## src/rtl/multicycle_control_if.sv

```systemverilog
// rtl/multicycle_control_if.sv - control bundle between multi-cycle FSM and datapath
interface multicycle_control_if;
   logic       start_i;
   logic [5:0] Op_i;
   logic       PCWrite_o;
   logic       PCWriteCond_o;
   logic       IorD_o;
   logic       MemRead_o;
   logic       MemWrite_o;
   logic       IRWrite_o;
   logic       MemtoReg_o;
   logic       RegWrite_o;
   logic       RegDst_o;
   logic       ALUSrcA_o;
   logic [1:0] ALUSrcB_o;
   logic [1:0] ALUOp_o;
   logic [1:0] PCSource_o;
   logic       illegal_o;
   logic [3:0] state_o;

   // Controller side: consumes start/opcode, drives every datapath control
   modport master (
      input  start_i, Op_i,
      output PCWrite_o, PCWriteCond_o, IorD_o, MemRead_o, MemWrite_o, IRWrite_o,
             MemtoReg_o, RegWrite_o, RegDst_o, ALUSrcA_o, ALUSrcB_o, ALUOp_o,
             PCSource_o, illegal_o, state_o
   );

   // Datapath side: supplies start/opcode, observes the controls
   modport slave (
      output start_i, Op_i,
      input  PCWrite_o, PCWriteCond_o, IorD_o, MemRead_o, MemWrite_o, IRWrite_o,
             MemtoReg_o, RegWrite_o, RegDst_o, ALUSrcA_o, ALUSrcB_o, ALUOp_o,
             PCSource_o, illegal_o, state_o
   );
endinterface

```

## src/rtl/multicycle_control.sv

```systemverilog
// rtl/multicycle_control.sv - Moore control FSM for the multi-cycle MIPS datapath
module multicycle_control #(
   parameter int         MEM_LAT  = 1,
   parameter logic [5:0] OP_RTYPE = 6'h00,
   parameter logic [5:0] OP_ADDI  = 6'h08,
   parameter logic [5:0] OP_LW    = 6'h23,
   parameter logic [5:0] OP_SW    = 6'h2B,
   parameter logic [5:0] OP_BEQ   = 6'h04,
   parameter logic [5:0] OP_J     = 6'h02
) (
   input  logic                 clk_i,
   input  logic                 rst_i,
   multicycle_control_if.master bus
);

   typedef enum logic [3:0] {
      S_IDLE   = 4'd0,
      S_FETCH  = 4'd1,
      S_DECODE = 4'd2,
      S_MEMADR = 4'd3,
      S_MEMRD  = 4'd4,
      S_MEMWB  = 4'd5,
      S_MEMWR  = 4'd6,
      S_EXEC   = 4'd7,
      S_RWB    = 4'd8,
      S_BRANCH = 4'd9,
      S_JUMP   = 4'd10,
      S_ADDIEX = 4'd11,
      S_ADDIWB = 4'd12
   } state_t;

   localparam logic [3:0] LAST_WAIT = 4'(MEM_LAT - 1);

   state_t     state;
   logic [3:0] wait_cnt;
   logic [5:0] op_q;
   logic       last_wait;
   logic       op_known;

   assign last_wait = (wait_cnt == LAST_WAIT);

   // Opcode recognition for the DECODE-cycle illegal flag
   always_comb begin
      op_known = 1'b0;
      case (bus.Op_i)
         OP_RTYPE, OP_ADDI, OP_LW, OP_SW, OP_BEQ, OP_J: op_known = 1'b1;
         default:                                       op_known = 1'b0;
      endcase
   end

   // State sequencing; wait counter runs only while staying in a memory state and is zero on every entry
   always_ff @(posedge clk_i or posedge rst_i) begin
      if (rst_i) begin
         state    <= S_IDLE;
         wait_cnt <= 4'd0;
         op_q     <= 6'd0;
      end else begin
         wait_cnt <= 4'd0;
         case (state)
            S_IDLE:   if (bus.start_i) state <= S_FETCH;
            S_FETCH:  if (last_wait) state <= S_DECODE;
                      else wait_cnt <= wait_cnt + 4'd1;
            S_DECODE: begin
               op_q <= bus.Op_i;
               case (bus.Op_i)
                  OP_LW, OP_SW: state <= S_MEMADR;
                  OP_RTYPE:     state <= S_EXEC;
                  OP_BEQ:       state <= S_BRANCH;
                  OP_J:         state <= S_JUMP;
                  OP_ADDI:      state <= S_ADDIEX;
                  default:      state <= S_FETCH;
               endcase
            end
            S_MEMADR: state <= (op_q == OP_LW) ? S_MEMRD : S_MEMWR;
            S_MEMRD:  if (last_wait) state <= S_MEMWB;
                      else wait_cnt <= wait_cnt + 4'd1;
            S_MEMWR:  if (last_wait) state <= S_FETCH;
                      else wait_cnt <= wait_cnt + 4'd1;
            S_EXEC:   state <= S_RWB;
            S_ADDIEX: state <= S_ADDIWB;
            default:  state <= S_FETCH;
         endcase
      end
   end

   // Datapath controls decoded from the current state (and wait counter in FETCH)
   always_comb begin
      bus.PCWrite_o     = 1'b0;
      bus.PCWriteCond_o = 1'b0;
      bus.IorD_o        = 1'b0;
      bus.MemRead_o     = 1'b0;
      bus.MemWrite_o    = 1'b0;
      bus.IRWrite_o     = 1'b0;
      bus.MemtoReg_o    = 1'b0;
      bus.RegWrite_o    = 1'b0;
      bus.RegDst_o      = 1'b0;
      bus.ALUSrcA_o     = 1'b0;
      bus.ALUSrcB_o     = 2'b00;
      bus.ALUOp_o       = 2'b00;
      bus.PCSource_o    = 2'b00;
      bus.illegal_o     = 1'b0;
      case (state)
         S_FETCH: begin
            bus.MemRead_o = 1'b1;
            bus.ALUSrcB_o = 2'b01;
            bus.IRWrite_o = last_wait;
            bus.PCWrite_o = last_wait;
         end
         S_DECODE: begin
            bus.ALUSrcB_o = 2'b11;
            bus.illegal_o = ~op_known;
         end
         S_MEMADR: begin
            bus.ALUSrcA_o = 1'b1;
            bus.ALUSrcB_o = 2'b10;
         end
         S_MEMRD: begin
            bus.MemRead_o = 1'b1;
            bus.IorD_o    = 1'b1;
         end
         S_MEMWB: begin
            bus.RegWrite_o = 1'b1;
            bus.MemtoReg_o = 1'b1;
         end
         S_MEMWR: begin
            bus.MemWrite_o = 1'b1;
            bus.IorD_o     = 1'b1;
         end
         S_EXEC: begin
            bus.ALUSrcA_o = 1'b1;
            bus.ALUOp_o   = 2'b10;
         end
         S_RWB: begin
            bus.RegWrite_o = 1'b1;
            bus.RegDst_o   = 1'b1;
         end
         S_BRANCH: begin
            bus.ALUSrcA_o     = 1'b1;
            bus.ALUOp_o       = 2'b01;
            bus.PCWriteCond_o = 1'b1;
            bus.PCSource_o    = 2'b01;
         end
         S_JUMP: begin
            bus.PCWrite_o  = 1'b1;
            bus.PCSource_o = 2'b10;
         end
         S_ADDIEX: begin
            bus.ALUSrcA_o = 1'b1;
            bus.ALUSrcB_o = 2'b10;
         end
         S_ADDIWB: bus.RegWrite_o = 1'b1;
         default: ;
      endcase
   end

   assign bus.state_o = state;

endmodule

```

## src/flat_wrapper.sv

```systemverilog
// flat-port wrapper written by rule: the top's interface ports become plain ports
module multicycle_control_flat 
#(
   parameter int         MEM_LAT  = 1,
   parameter logic [5:0] OP_RTYPE = 6'h00,
   parameter logic [5:0] OP_ADDI  = 6'h08,
   parameter logic [5:0] OP_LW    = 6'h23,
   parameter logic [5:0] OP_SW    = 6'h2B,
   parameter logic [5:0] OP_BEQ   = 6'h04,
   parameter logic [5:0] OP_J     = 6'h02
)
  (clk_i, rst_i, bus_start_i, bus_Op_i, bus_PCWrite_o, bus_PCWriteCond_o, bus_IorD_o, bus_MemRead_o, bus_MemWrite_o, bus_IRWrite_o, bus_MemtoReg_o, bus_RegWrite_o, bus_RegDst_o, bus_ALUSrcA_o, bus_ALUSrcB_o, bus_ALUOp_o, bus_PCSource_o, bus_illegal_o, bus_state_o);
  multicycle_control_if bus_i ();
  input  logic clk_i;
  input  logic rst_i;
  input wire logic [$bits(bus_i.start_i)-1:0] bus_start_i;
  input wire logic [$bits(bus_i.Op_i)-1:0] bus_Op_i;
  output wire logic [$bits(bus_i.PCWrite_o)-1:0] bus_PCWrite_o;
  output wire logic [$bits(bus_i.PCWriteCond_o)-1:0] bus_PCWriteCond_o;
  output wire logic [$bits(bus_i.IorD_o)-1:0] bus_IorD_o;
  output wire logic [$bits(bus_i.MemRead_o)-1:0] bus_MemRead_o;
  output wire logic [$bits(bus_i.MemWrite_o)-1:0] bus_MemWrite_o;
  output wire logic [$bits(bus_i.IRWrite_o)-1:0] bus_IRWrite_o;
  output wire logic [$bits(bus_i.MemtoReg_o)-1:0] bus_MemtoReg_o;
  output wire logic [$bits(bus_i.RegWrite_o)-1:0] bus_RegWrite_o;
  output wire logic [$bits(bus_i.RegDst_o)-1:0] bus_RegDst_o;
  output wire logic [$bits(bus_i.ALUSrcA_o)-1:0] bus_ALUSrcA_o;
  output wire logic [$bits(bus_i.ALUSrcB_o)-1:0] bus_ALUSrcB_o;
  output wire logic [$bits(bus_i.ALUOp_o)-1:0] bus_ALUOp_o;
  output wire logic [$bits(bus_i.PCSource_o)-1:0] bus_PCSource_o;
  output wire logic [$bits(bus_i.illegal_o)-1:0] bus_illegal_o;
  output wire logic [$bits(bus_i.state_o)-1:0] bus_state_o;
  assign bus_i.start_i = bus_start_i;
  assign bus_i.Op_i = bus_Op_i;
  assign bus_PCWrite_o = bus_i.PCWrite_o;
  assign bus_PCWriteCond_o = bus_i.PCWriteCond_o;
  assign bus_IorD_o = bus_i.IorD_o;
  assign bus_MemRead_o = bus_i.MemRead_o;
  assign bus_MemWrite_o = bus_i.MemWrite_o;
  assign bus_IRWrite_o = bus_i.IRWrite_o;
  assign bus_MemtoReg_o = bus_i.MemtoReg_o;
  assign bus_RegWrite_o = bus_i.RegWrite_o;
  assign bus_RegDst_o = bus_i.RegDst_o;
  assign bus_ALUSrcA_o = bus_i.ALUSrcA_o;
  assign bus_ALUSrcB_o = bus_i.ALUSrcB_o;
  assign bus_ALUOp_o = bus_i.ALUOp_o;
  assign bus_PCSource_o = bus_i.PCSource_o;
  assign bus_illegal_o = bus_i.illegal_o;
  assign bus_state_o = bus_i.state_o;
  multicycle_control #(.MEM_LAT(MEM_LAT), .OP_RTYPE(OP_RTYPE), .OP_ADDI(OP_ADDI), .OP_LW(OP_LW), .OP_SW(OP_SW), .OP_BEQ(OP_BEQ), .OP_J(OP_J)) u_core (.clk_i(clk_i), .rst_i(rst_i), .bus(bus_i));
endmodule
```

## config.mk

```make
export PLATFORM = asap7
export DESIGN_NAME = multicycle_control_flat
export DESIGN_NICKNAME = d
export VERILOG_FILES = /design/src/rtl/multicycle_control_if.sv /design/src/rtl/multicycle_control.sv /design/src/flat_wrapper.sv
export SDC_FILE = /design/constraint.sdc
export NUM_CORES = 1
export LEC_CHECK = 0
export ABC_AREA = 1
export BUFFER_PORTS_ARGS = -buffer_cell BUFx2_ASAP7_75t_R
export CORE_ASPECT_RATIO = 0.9
export CORE_MARGIN = 1.5
export CORE_UTILIZATION = 54
export CORNER = WC
export DETAILED_ROUTE_END_ITERATION = 16
export PLACE_DENSITY = 0.92
export SLEW_MARGIN = 20
export SYNTH_ARGS = -nofsm -noshare
export SYNTH_HDL_FRONTEND = slang
export SYNTH_SLANG_ARGS = --single-unit
```

## constraint.sdc

```tcl
# times in ps, capacitances in fF
create_clock -name clk_i -period 490 [get_ports clk_i]
set_input_delay 0 -clock clk_i [delete_from_list [all_inputs] [get_ports clk_i]]
set_output_delay 0 -clock clk_i [all_outputs]
set_load 10 [all_outputs]
```

==> metrics.txt, run 1 <==
status finished clean; initial drt markers 36; largest net degree at the start of global routing 15; Post-CTS Setup Bufs 0; via count of the first global-routing pass ~1,200; post-placement cell count around 210; worst skew pair latency between 60 and 70 ps; cell row count 18; Critical Path Slowest Stage Cell DFFASRHQNx1; PwrDens 11,200 nW/um2; Clock Path Buffers 2; grt ovf 0; total core area about 28 um2; pre-CTS setup slack 101 ps; HP Class primary input to flop; asr flop ratio synth 1.00; # port buffers 29; CTS HTree Levels 1; YS warnings 1; area grow syn2layout 29.4%; minimum clock period after layout about 470 ps; kind of critical path flop to output pin; nets@finish 195; CTS Sinks 14; share of the synthesized area in the top cell type 0.334; Cell Area, Synth ~16 um2; via density per instance ~5.7; I/O Pins 30; DRC viols 0; die span in x 8.72 um; Setup TNS Final 0 ps; Final setup violation count 0; proportion of layout cells with a drive suffix above 1 0.341; routed via count roughly 1,300; CTS clk-pin slew, worst paths around 41 ps; Seq/Total Area, Yosys 0.334; critical path arrival ~470 ps; Slew HR 0.391; Max Slew Vio Count 0; commonest non-fill, non-tap cell in the layout BUFx2; ANT nets after route 0; most used cell, CP NOR2x1; TritonCTS clock tree built; MaxCap Viol Count 0; CP cell instances INVx8, NAND2x1, NOR2x1, INVx1, NOR2x1, AO21x1, BUFx2; Initial Util 0.577; Final WS setup around 21 ps; routed len/inst approximately 1.5 um; Avg Inst Size Synth between 0.1 and 0.15 um2; flops & latches, synth 14; Die H just over 8 um; biggest area consumer among synthesized cells DFFASRHQNx1; Clock Skew about 5 ps; peak supply drop 8.90 mV; GP Congestion approximately 0.50; Worst EP required around 490 ps; RSZ-0062 raised after global routing no; Final Hold Vio Count 0; most frequent cells in the layout 44 x BUFx2, 27 x NOR2x1, 16 x INVx1; Final Non-Filler Cells 221; Slew @ Worst Pin slightly below 200 ps; first-pass GRT wire length just under 600 um; count of different cell masters after synthesis 23; Setup crit end kind output pin; CP peak stage delay 144 ps; CTS root buffer BUFx2; overall routed net length about 340 um; CTS Buf Count 3; post-synthesis instance total approximately 130; ys flop type DFFASRHQNx1; crit path launch type flop; Global Route Usage Sum 0.0615; part of the cycle the worst path needs 0.958; Synth area leaders DFFASRHQNx1 33%, NOR2x1 15%, NAND2x1 7.7%, AO21x1 5.5%, AND2x2 4.4%; Pre-Repair DR Iteration Count 3; static leakage about 220 nW; FMAX approximately 2.1 GHz; die area approximately 70 um2; crit path max fanout 6; Min Hold Slack between 4 and 5 ps; dpl hpwl 278 um; Ant. Diodes 0
==> registers in the layout (all words and copies together), names as in the netlist <==
signal	cells
u_core.bus.state_o	4
u_core.op_q	6
u_core.wait_cnt	4
==> critical path, delay by kind of cell, from the launching register on <==
kind | cells | cell delay, ps
and+or+nand+nor | 3 | 102
DFF | 1 | 144
buffers and inverters | 3 | 121
AOI/OAI and AO/OA | 1 | 37
==> where the power goes <==
| group | total [mW] | leakage (nW) | internal (mW) | switching [mW] |
|---|---|---|---|---|
| clock | 0.0190 | 6.13 | 0.0102 | 0.00874 |
| sequential | 0.0475 | 29.7 | 0.0347 | 0.0128 |
| combinational | 0.163 | 183 | 0.0494 | 0.114 |
| total | 0.230 | 219 | 0.0944 | 0.135 |
==> layout make-up <==
type	count	area [um2]
Tie cell	14	0.612
Multi-Input combinational cell	93	9.19
Inverter	19	1.05
Clock buffer	4	0.394
Tap cell	36	1.05
Sequential cell	14	5.31
Timing Repair Buffer	41	2.99
Fill cell	141	6.97
==> synthesized netlist by cell type (3+ instances only) <==
| cell type | n |
|---|---|
| AND2x2 | 8 |
| DFFASRHQNx1 | 14 |
| AOI21x1 | 4 |
| NOR3x1 | 3 |
| NAND2x2 | 3 |
| INVx1 | 16 |
| OR3x1 | 3 |
| OAI21x1 | 6 |
| AO21x1 | 10 |
| NAND2x1 | 14 |
| NOR2x1 | 27 |
| NAND3x1 | 3 |
| AND3x1 | 7 |
==> cell families (layout without fill, tap and decap cells) <==
kind of cell	count (synthesis)	in the layout	share of synthesized area
buffers and inverters	23	64	0.0862
AOI/OAI and AO/OA	23	23	0.150
other	1	14	0.00275
and+or+nand+nor	70	70	0.427
DFF	14	14	0.334
==> final timing paths <==
path / slack [ps] / depth (start not counted) / startpoint / end
setup / recovery: 21 / 7 / u_core.bus.state_o[0] / bus_PCWrite_o
hold / removal: 4 / 4 / bus_Op_i[2] / u_core.op_q[2]
setup reg to reg: 98 / 5 / u_core.bus.state_o[0] / u_core.op_q[1]
hold reg to reg: 93 / 1 / u_core.wait_cnt[3] / u_core.wait_cnt[3]
max in group asynchronous: 442 / 3 / rst_i / u_core.op_q[4]
min in group asynchronous: 5 / 3 / rst_i / u_core.op_q[2]
==> metal layers <==
metal | wire length, um | GRT usage | up-vias
M1 | - | - | 502
M2 | 113 | 0.124 | 660
M5 | 20 | 0.0272 | 0
M3 | 173 | 0.133 | 74
M6 | 0 | 0 | 0
M4 | 28 | 0.0125 | 22
M7 | 0 | 0 | -
==> per-stage QoR <==
step	instance area (um2)	total power, mW	utilization
3_3_place_gp	19.4	0.209	0.704
3_5_place_dp	19.4	0.210	0.704
6_report	20.6	0.230	0.747
5_1_grt	20.6	0.238	0.747
2_1_floorplan	16.5	0.185	-
4_1_cts	20.6	0.231	0.747
==> what timing repair did <==
item                                    4_1_cts  5_1_grt
hold endpoints to repair                     19        0
endpoints found under the setup margin        0        0
hold buffers                                 11        0
resized for setup                             0        0
Note: power is estimated with default switching activity, not from simulation.
==> run 2: changes to the inputs <==
--- a/config.mk
+++ b/config.mk
@@ -5,14 +5,14 @@
 export SDC_FILE = /design/constraint.sdc
 export NUM_CORES = 1
 export LEC_CHECK = 0
-export ABC_AREA = 1
+export ABC_CLOCK_PERIOD_IN_PS = 490
 export BUFFER_PORTS_ARGS = -buffer_cell BUFx2_ASAP7_75t_R
 export CORE_ASPECT_RATIO = 0.9
 export CORE_MARGIN = 1.5
-export CORE_UTILIZATION = 54
+export CORE_UTILIZATION = 53
 export CORNER = WC
 export DETAILED_ROUTE_END_ITERATION = 16
-export PLACE_DENSITY = 0.92
+export PLACE_DENSITY = 0.91
 export SLEW_MARGIN = 20
 export SYNTH_ARGS = -nofsm -noshare
 export SYNTH_HDL_FRONTEND = slang
==> run 2 against run 1 <==
  * Register-to-register slack improved by 5 ps
  * Clock skew up 0.39 ps
  * Via count up 0.40%
  * Core utilization shrank 2.4 points
  * First-iteration DRC count shrank 33%
  * Synthesized cell count shrank 9.9%
  * Global-route usage grew 0.12 points
  * Clock power is essentially flat
==> metrics.txt, run 2 <==
nets@finish 181 (was 195); minimum clock period after layout 439 ps (was 469 ps); DRC viols 0 (unchanged); Global Route Usage Sum 0.0627 (was 0.0615); Max Slew Vio Count 0 (unchanged); Initial Util 0.558 (was 0.577); die span in x 8.62 um (was 8.72 um); Final WS setup 50.8 ps (was 20.7 ps); TritonCTS clock tree built (unchanged); Die H 8.06 um (was 8.15 um); ANT nets after route 0 (unchanged); Resized cells post-CTS 0 (unchanged); proportion of layout cells with a drive suffix above 1 0.515 (was 0.341); Reg-to-Reg Start u_core.bus.state_o[0] (unchanged); Post-CTS Hold Buffers 11 (unchanged); via density per instance 6.10 (was 5.69); Synth area leaders DFFASRHQNx1 35%, AND2x2 8.1%, OA21x2 7.4%, AND3x1 6.4%, NAND2x1 5.8% (was DFFASRHQNx1 33%, NOR2x1 15%, NAND2x1 7.7%, AO21x1 5.5%, AND2x2 4.4%); RSZ-0062 raised after global routing no (unchanged); # port buffers 29 (unchanged); via count of the first global-routing pass 1,223 (was 1,248); overall routed net length 345 um (was 336 um); routed len/inst 1.67 um (was 1.52 um); Worst R2R End u_core.op_q[3] (was u_core.op_q[1]); first-pass GRT wire length 573 um (was 580 um); biggest area consumer among synthesized cells DFFASRHQNx1 (unchanged); largest net degree at the start of global routing 15 (unchanged); routed via count 1,263 (was 1,258); ys flop type DFFASRHQNx1 (unchanged); static leakage 227 nW (was 219 nW); largest register by flop count u_core.op_q (unchanged); most frequent cells in the layout 46 x BUFx2, 14 x AND2x2, 14 x DFFASRHQNx1, 14 x TIEHIx1 (was 44 x BUFx2, 27 x NOR2x1, 16 x INVx1); Setup crit end kind output pin (unchanged); crit path launch type flop (unchanged); Final setup violation count 0 (unchanged); worst skew pair latency 64 ps (was 63 ps); flops & latches, synth 14 (unchanged); initial drt markers 24 (was 36); die area 69.5 um2 (was 71.1 um2); part of the cycle the worst path needs 0.896 (was 0.958); Seq/Total Area, Yosys 0.352 (was 0.334); Setup TNS Final 0 ps (unchanged); Slew HR 0.412 (was 0.391); I/O Pins 30 (unchanged); PwrDens 11,600 nW/um2 (was 11,200 nW/um2); grt ovf 0 (unchanged); CTS Buf Count 3 (unchanged); Ant. Diodes 0 (unchanged); commonest non-fill, non-tap cell in the layout BUFx2 (unchanged); status finished clean (unchanged); Commonest cells post-synth 14 x AND2x2, 14 x DFFASRHQNx1, 11 x AND3x1, 11 x OA21x2, 10 x NAND2x1 (was 27 x NOR2x1, 16 x INVx1, 14 x DFFASRHQNx1, 14 x NAND2x1, 10 x AO21x1); cell row count 18 (unchanged); total core area 27.0 um2 (was 27.6 um2); critical path arrival 439 ps (was 469 ps); reg2reg path depth 4 (was 5); R2R setup slack 104 ps (was 98 ps); Pre-Repair DR Iteration Count 4 (was 3); asr flop ratio synth 1.00 (unchanged); YS warnings 1 (unchanged); CTS clk-pin slew, worst paths 42 ps (was 41 ps); Final Hold Vio Count 0 (unchanged); max FFs per register 6 (unchanged); GP Congestion 0.483 (was 0.500); kind of critical path flop to output pin (unchanged); HP Class primary input to asynchronous set/reset pin (was primary input to flop); crit path max fanout 8 (was 6); share of the synthesized area in the top cell type 0.352 (was 0.334); Cell Area, Synth 15.1 um2 (was 15.9 um2); pre-CTS setup slack 106 ps (was 101 ps); area grow syn2layout 29.5% (was 29.4%); Avg Inst Size Synth 0.128 um2 (was 0.121 um2); Slew @ Worst Pin 188 ps (was 195 ps); count of different cell masters after synthesis 27 (was 23); CTS root buffer BUFx2 (unchanged); peak supply drop 9.37 mV (was 8.90 mV); Clock Skew 5.38 ps (was 4.99 ps); MaxCap Viol Count 0 (unchanged); dpl hpwl 263 um (was 278 um); Post-CTS Setup Bufs 0 (unchanged); Clock Path Buffers 2 (unchanged); FMAX 2.28 GHz (was 2.13 GHz); post-synthesis instance total 118 (was 131); CTS Sinks 14 (unchanged); CTS HTree Levels 1 (unchanged); Worst EP required 490 ps (about the same)
## run 2: cell types whose count changed after synthesis, moves of 3 or more
cell / delta
AND2x2: +6
AND3x1: +4
AOI21x1: -4
BUFx2: +4
INVx1: -11
NAND2x1: -4
NAND2x2: -3
NAND3x1: -3
NOR2x1: -21
NOR3x1: -3
OA21x2: +9
OAI21x1: -4
OR2x2: +4
OR4x1: +3
## run 2: layout make-up
| class | count | area, um2 |
|---|---|---|
| flip-flops and latches | 14 | 5.31 |
| fillers | 159 | 7.49 |
| multi-input cells | 87 | 8.47 |
| clock buffers | 4 | 0.394 |
| repair buffers | 43 | 3.13 |
| tie cells | 14 | 0.612 |
| inverters | 9 | 0.569 |
| well taps | 36 | 1.05 |
## run 2: logic make-up after synthesis
logic type,Yosys count,synth area share
AND/OR/NAND/NOR,56,0.330
AO/OA/AOI/OAI,27,0.190
XOR/XNOR,3,0.0319
adder cells (fa/ha/maj),1,0.00870
buffers and inverters,16,0.0841
flip-flops,14,0.352
other,1,0.00290
## run 2: how the worst max path moves through the flow
stage / startpoint / endpoint / slack (ps) / cells past startpoint
floorplan: u_core.bus.state_o[2] / u_core.wait_cnt[0] / 85 / 5
global placement: u_core.bus.state_o[3] / u_core.bus.state_o[0] / 114 / 5
detailed placement: u_core.wait_cnt[0] / u_core.bus.state_o[1] / 106 / 5
CTS: u_core.bus.state_o[3] / bus_PCWrite_o / 52 / 5
global route: u_core.bus.state_o[3] / bus_illegal_o / 38 / 4
finish: u_core.bus.state_o[3] / bus_PCWrite_o / 51 / 5
## run 2: power breakdown
group | switching, mW | total (mW) | leakage [nW] | internal [mW]
combinational | 0.103 | 0.162 | 189 | 0.0585
clock | 0.00891 | 0.0192 | 6.13 | 0.0102
sequential | 0.00909 | 0.0454 | 31.9 | 0.0362
total | 0.121 | 0.227 | 227 | 0.105
## run 2: per-layer routing
metal / wire (um) / global-route usage
M5: 20 / 0.0340
M4: 32 / 0.0155
M3: 184 / 0.134
M2: 108 / 0.121
M6: 0 / 0
M7: 0 / 0
## run 2: metrics by stage
step	hold WS (ps)	cell area [um2]	util	instances	power (mW)
floorplan	14.8	15.7	-	131	0.185
global placement	46.0	18.3	0.676	191	0.205
detailed placement	46.9	18.3	0.676	191	0.206
CTS	0.799	19.5	0.720	206	0.226
global route	1.62	19.5	0.723	207	0.234
finish	1.02	19.5	0.723	207	0.227
## run 2: critical path: stages (launching register included)
cell and delay, ps:
DFFASRHQNx1 141, AND2x2 71, AND3x1 39, AND2x2 33
OR2x2 35, BUFx2 53
==> run 3: changes to the inputs <==
--- a/config.mk
+++ b/config.mk
@@ -5,14 +5,15 @@
 export SDC_FILE = /design/constraint.sdc
 export NUM_CORES = 1
 export LEC_CHECK = 0
+export ABC_AREA = 1
 export ABC_CLOCK_PERIOD_IN_PS = 490
 export BUFFER_PORTS_ARGS = -buffer_cell BUFx2_ASAP7_75t_R
 export CORE_ASPECT_RATIO = 0.9
-export CORE_MARGIN = 1.5
-export CORE_UTILIZATION = 53
+export CORE_UTILIZATION = 56
 export CORNER = WC
+export CTS_BUF_LIST = BUFx8_ASAP7_75t_R
 export DETAILED_ROUTE_END_ITERATION = 16
-export PLACE_DENSITY = 0.91
+export PLACE_DENSITY = 0.95
 export SLEW_MARGIN = 20
 export SYNTH_ARGS = -nofsm -noshare
 export SYNTH_HDL_FRONTEND = slang
==> run 3 against run 2 <==
  * Non-clock buffer count fell by 7
  * Die area fell by 23%
  * Wire length fell by 9.6%
  * Critical path type unchanged
  * Largest power group unchanged
==> metrics.txt, run 3 (synthesis results as in run 1) <==
Layout fillers 136 (was 159); CTS root buffer BUFx8 (was BUFx2); cell row count 18 (unchanged); CTS clk-pin slew, worst paths 18 ps (was 42 ps); area grow syn2layout 28.0% (was 29.5%); commonest non-fill, non-tap cell in the layout BUFx2 (unchanged); HP Start bus_Op_i[3]; routed len/inst 1.45 um (was 1.67 um); Reg-to-Reg Start u_core.bus.state_o[2] (was u_core.bus.state_o[0]); Worst R2R End u_core.op_q[0] (was u_core.op_q[3]); part of the cycle the worst path needs 0.933 (was 0.896); FF/Latch Area 5.31 um2 (unchanged); I/O Pins 30 (unchanged); worst skew pair latency 60 ps (was 64 ps); Worst setup startpoint u_core.bus.state_o[2] (was u_core.bus.state_o[3]); Ant. Diodes 0 (unchanged); reg2reg path depth 5 (was 4); Final Hold Vio Count 0 (unchanged); Pre-Repair DR Iteration Count 4 (unchanged); status finished clean (unchanged); die area 53.7 um2 (was 69.5 um2); CTS HTree Levels 1 (unchanged); CTS Buf Count 3 (unchanged); via density per instance 5.69 (was 6.10); Setup TNS Final 0 ps (unchanged); proportion of layout cells with a drive suffix above 1 0.318 (was 0.515); crit path max fanout 6 (was 8); Critical Path Slowest Stage Cell DFFASRHQNx1 (unchanged); Clock Path Buffers 2 (unchanged); HP Class primary input to flop (was primary input to asynchronous set/reset pin); critical path arrival 457 ps (was 439 ps); DRC viols 0 (unchanged); hold depth 3; Initial Util 0.588 (was 0.558); TritonCTS clock tree built (unchanged); Die H 7.06 um (was 8.06 um); pre-CTS setup slack 102 ps (was 106 ps); Post-CTS Setup Bufs 0 (unchanged); post-layout util 0.753 (was 0.723); static leakage 218 nW (was 227 nW); footprint of the multi-input gates 9.19 um2 (was 8.47 um2); grt ovf 0 (unchanged); largest net degree at the start of global routing 15 (unchanged); first-pass GRT wire length 537 um (was 573 um); Global Route Usage Sum 0.0764 (was 0.0627); kind of critical path flop to output pin (unchanged); routed via count 1,224 (was 1,263); initial drt markers 16 (was 24); nets@finish 190 (was 181); most used cell, CP NOR2x1 (was AND2x2); RSZ-0062 raised after global routing no (unchanged); largest register by flop count u_core.op_q (unchanged); via count of the first global-routing pass 1,225 (was 1,223); ANT nets after route 0 (unchanged); minimum clock period after layout 457 ps (was 439 ps); Worst Hold Endpoint u_core.op_q[3]; Clock Skew 1.73 ps (was 5.38 ps); FMAX 2.19 GHz (was 2.28 GHz); crit path launch type flop (unchanged); Final Non-Filler Cells 215 (was 207); peak supply drop 11.1 mV (was 9.37 mV); # port buffers 29 (unchanged); Slew @ Worst Pin 177 ps (was 188 ps); max FFs per register 6 (unchanged); GP Congestion 0.475 (was 0.483); Max Slew Vio Count 0 (unchanged); Post-Layout Inst Area 20.4 um2 (was 19.5 um2); Placed Instance Area 19.4 um2 (was 18.3 um2); Slew HR 0.445 (was 0.412); die span in x 7.62 um (was 8.62 um); CP peak stage delay 136 ps (was 141 ps); post-placement cell count 206 (was 191); Worst EP required 490 ps (about the same); CTS Sinks 14 (unchanged); Setup crit end kind output pin (unchanged); PwrDens 11,500 nW/um2 (was 11,600 nW/um2); most frequent cells in the layout 36 x BUFx2, 27 x NOR2x1, 16 x INVx1 (was 46 x BUFx2, 14 x AND2x2, 14 x DFFASRHQNx1, 14 x TIEHIx1); total core area 27.0 um2 (unchanged); Final setup violation count 0 (unchanged); R2R setup slack 99 ps (was 104 ps); dpl hpwl 263 um (about the same); Final WS setup 33.0 ps (was 50.8 ps); MaxCap Viol Count 0 (unchanged); overall routed net length 312 um (was 345 um); CP cell instances NAND2x2, NOR2x1, INVx1, NOR2x1, AO21x1, BUFx2 (was AND2x2, AND3x1, AND2x2, OR2x2, BUFx2)
-- run 3: changes by cell type in the layout (fill, tap and decap cells not counted), sizes merged, moves of 3 or more --
cell | previous run | this run
NOR3 | 0 | 3
OAI21 | 2 | 6
OR4 | 3 | 0
NAND3 | 0 | 3
AOI21 | 0 | 4
NOR2 | 6 | 28
OR2 | 5 | 1
BUF | 47 | 39
AND2 | 14 | 8
INV | 9 | 19
AND3 | 11 | 7
OA21 | 11 | 2
NAND2 | 10 | 17
-- run 3: critical path, delay by kind of cell (launching register included) --
family                 cells  cell delay (ps)
AO/OA/AOI/OAI              1               36
AND/OR/NAND/NOR            3              130
buffers and inverters      2               93
flip-flops                 1              136
-- run 3: power breakdown --
part	internal (mW)	leakage (nW)	switching [mW]	total (mW)
Combinational	0.0491	178	0.114	0.163
Clock	0.0162	9.90	0.00780	0.0240
Sequential	0.0350	29.7	0.0126	0.0476
-- run 3: worst max path at each step --
stage	end	slack, ps	cells after the start
final	bus_PCWrite_o	33	6
after global routing	bus_PCWrite_o	20	6
after CTS	bus_PCWrite_o	34	6
after detailed placement	bus_PCWrite_o	102	6
after global placement	u_core.op_q[5]	112	5
after floorplan	bus_PCWrite_o	32	6
-- run 3: area by class of cell --
| cell class | instances | area share |
|---|---|---|
| inverter | 19 | 0.0516 |
| timing repair buffer | 36 | 0.129 |
| multi-input combinational | 93 | 0.451 |
| tap | 36 | 0.0516 |
| tie | 14 | 0.0301 |
| sequential | 14 | 0.261 |
| clock buffer | 3 | 0.0258 |
-- run 3: timing repair --
item,4_1_cts,5_1_grt
hold endpoints to repair,19,0
gates resized for setup,0,0
endpoints found under the setup margin,0,0
hold buffers,6,0
-- run 3: per-stage QoR --
| step | total power [mW] | hold slack [ps] |
|---|---|---|
| finish | 0.235 | 8.52 |
| global route | 0.242 | 8.97 |
| CTS | 0.235 | 6.72 |
| detailed placement | 0.210 | 46.5 |
| global placement | 0.207 | 46.1 |
| floorplan | 0.185 | 10.6 |
-- run 3: metal layers --
metal | vias to the layer above | track usage | routed length [um]
M7 | - | 0 | 0
M3 | 71 | 0.177 | 168
M1 | 491 | - | -
M6 | 0 | 0 | 0
M4 | 12 | 0.0275 | 36
M5 | 0 | 0.0212 | 9
M2 | 650 | 0.143 | 97
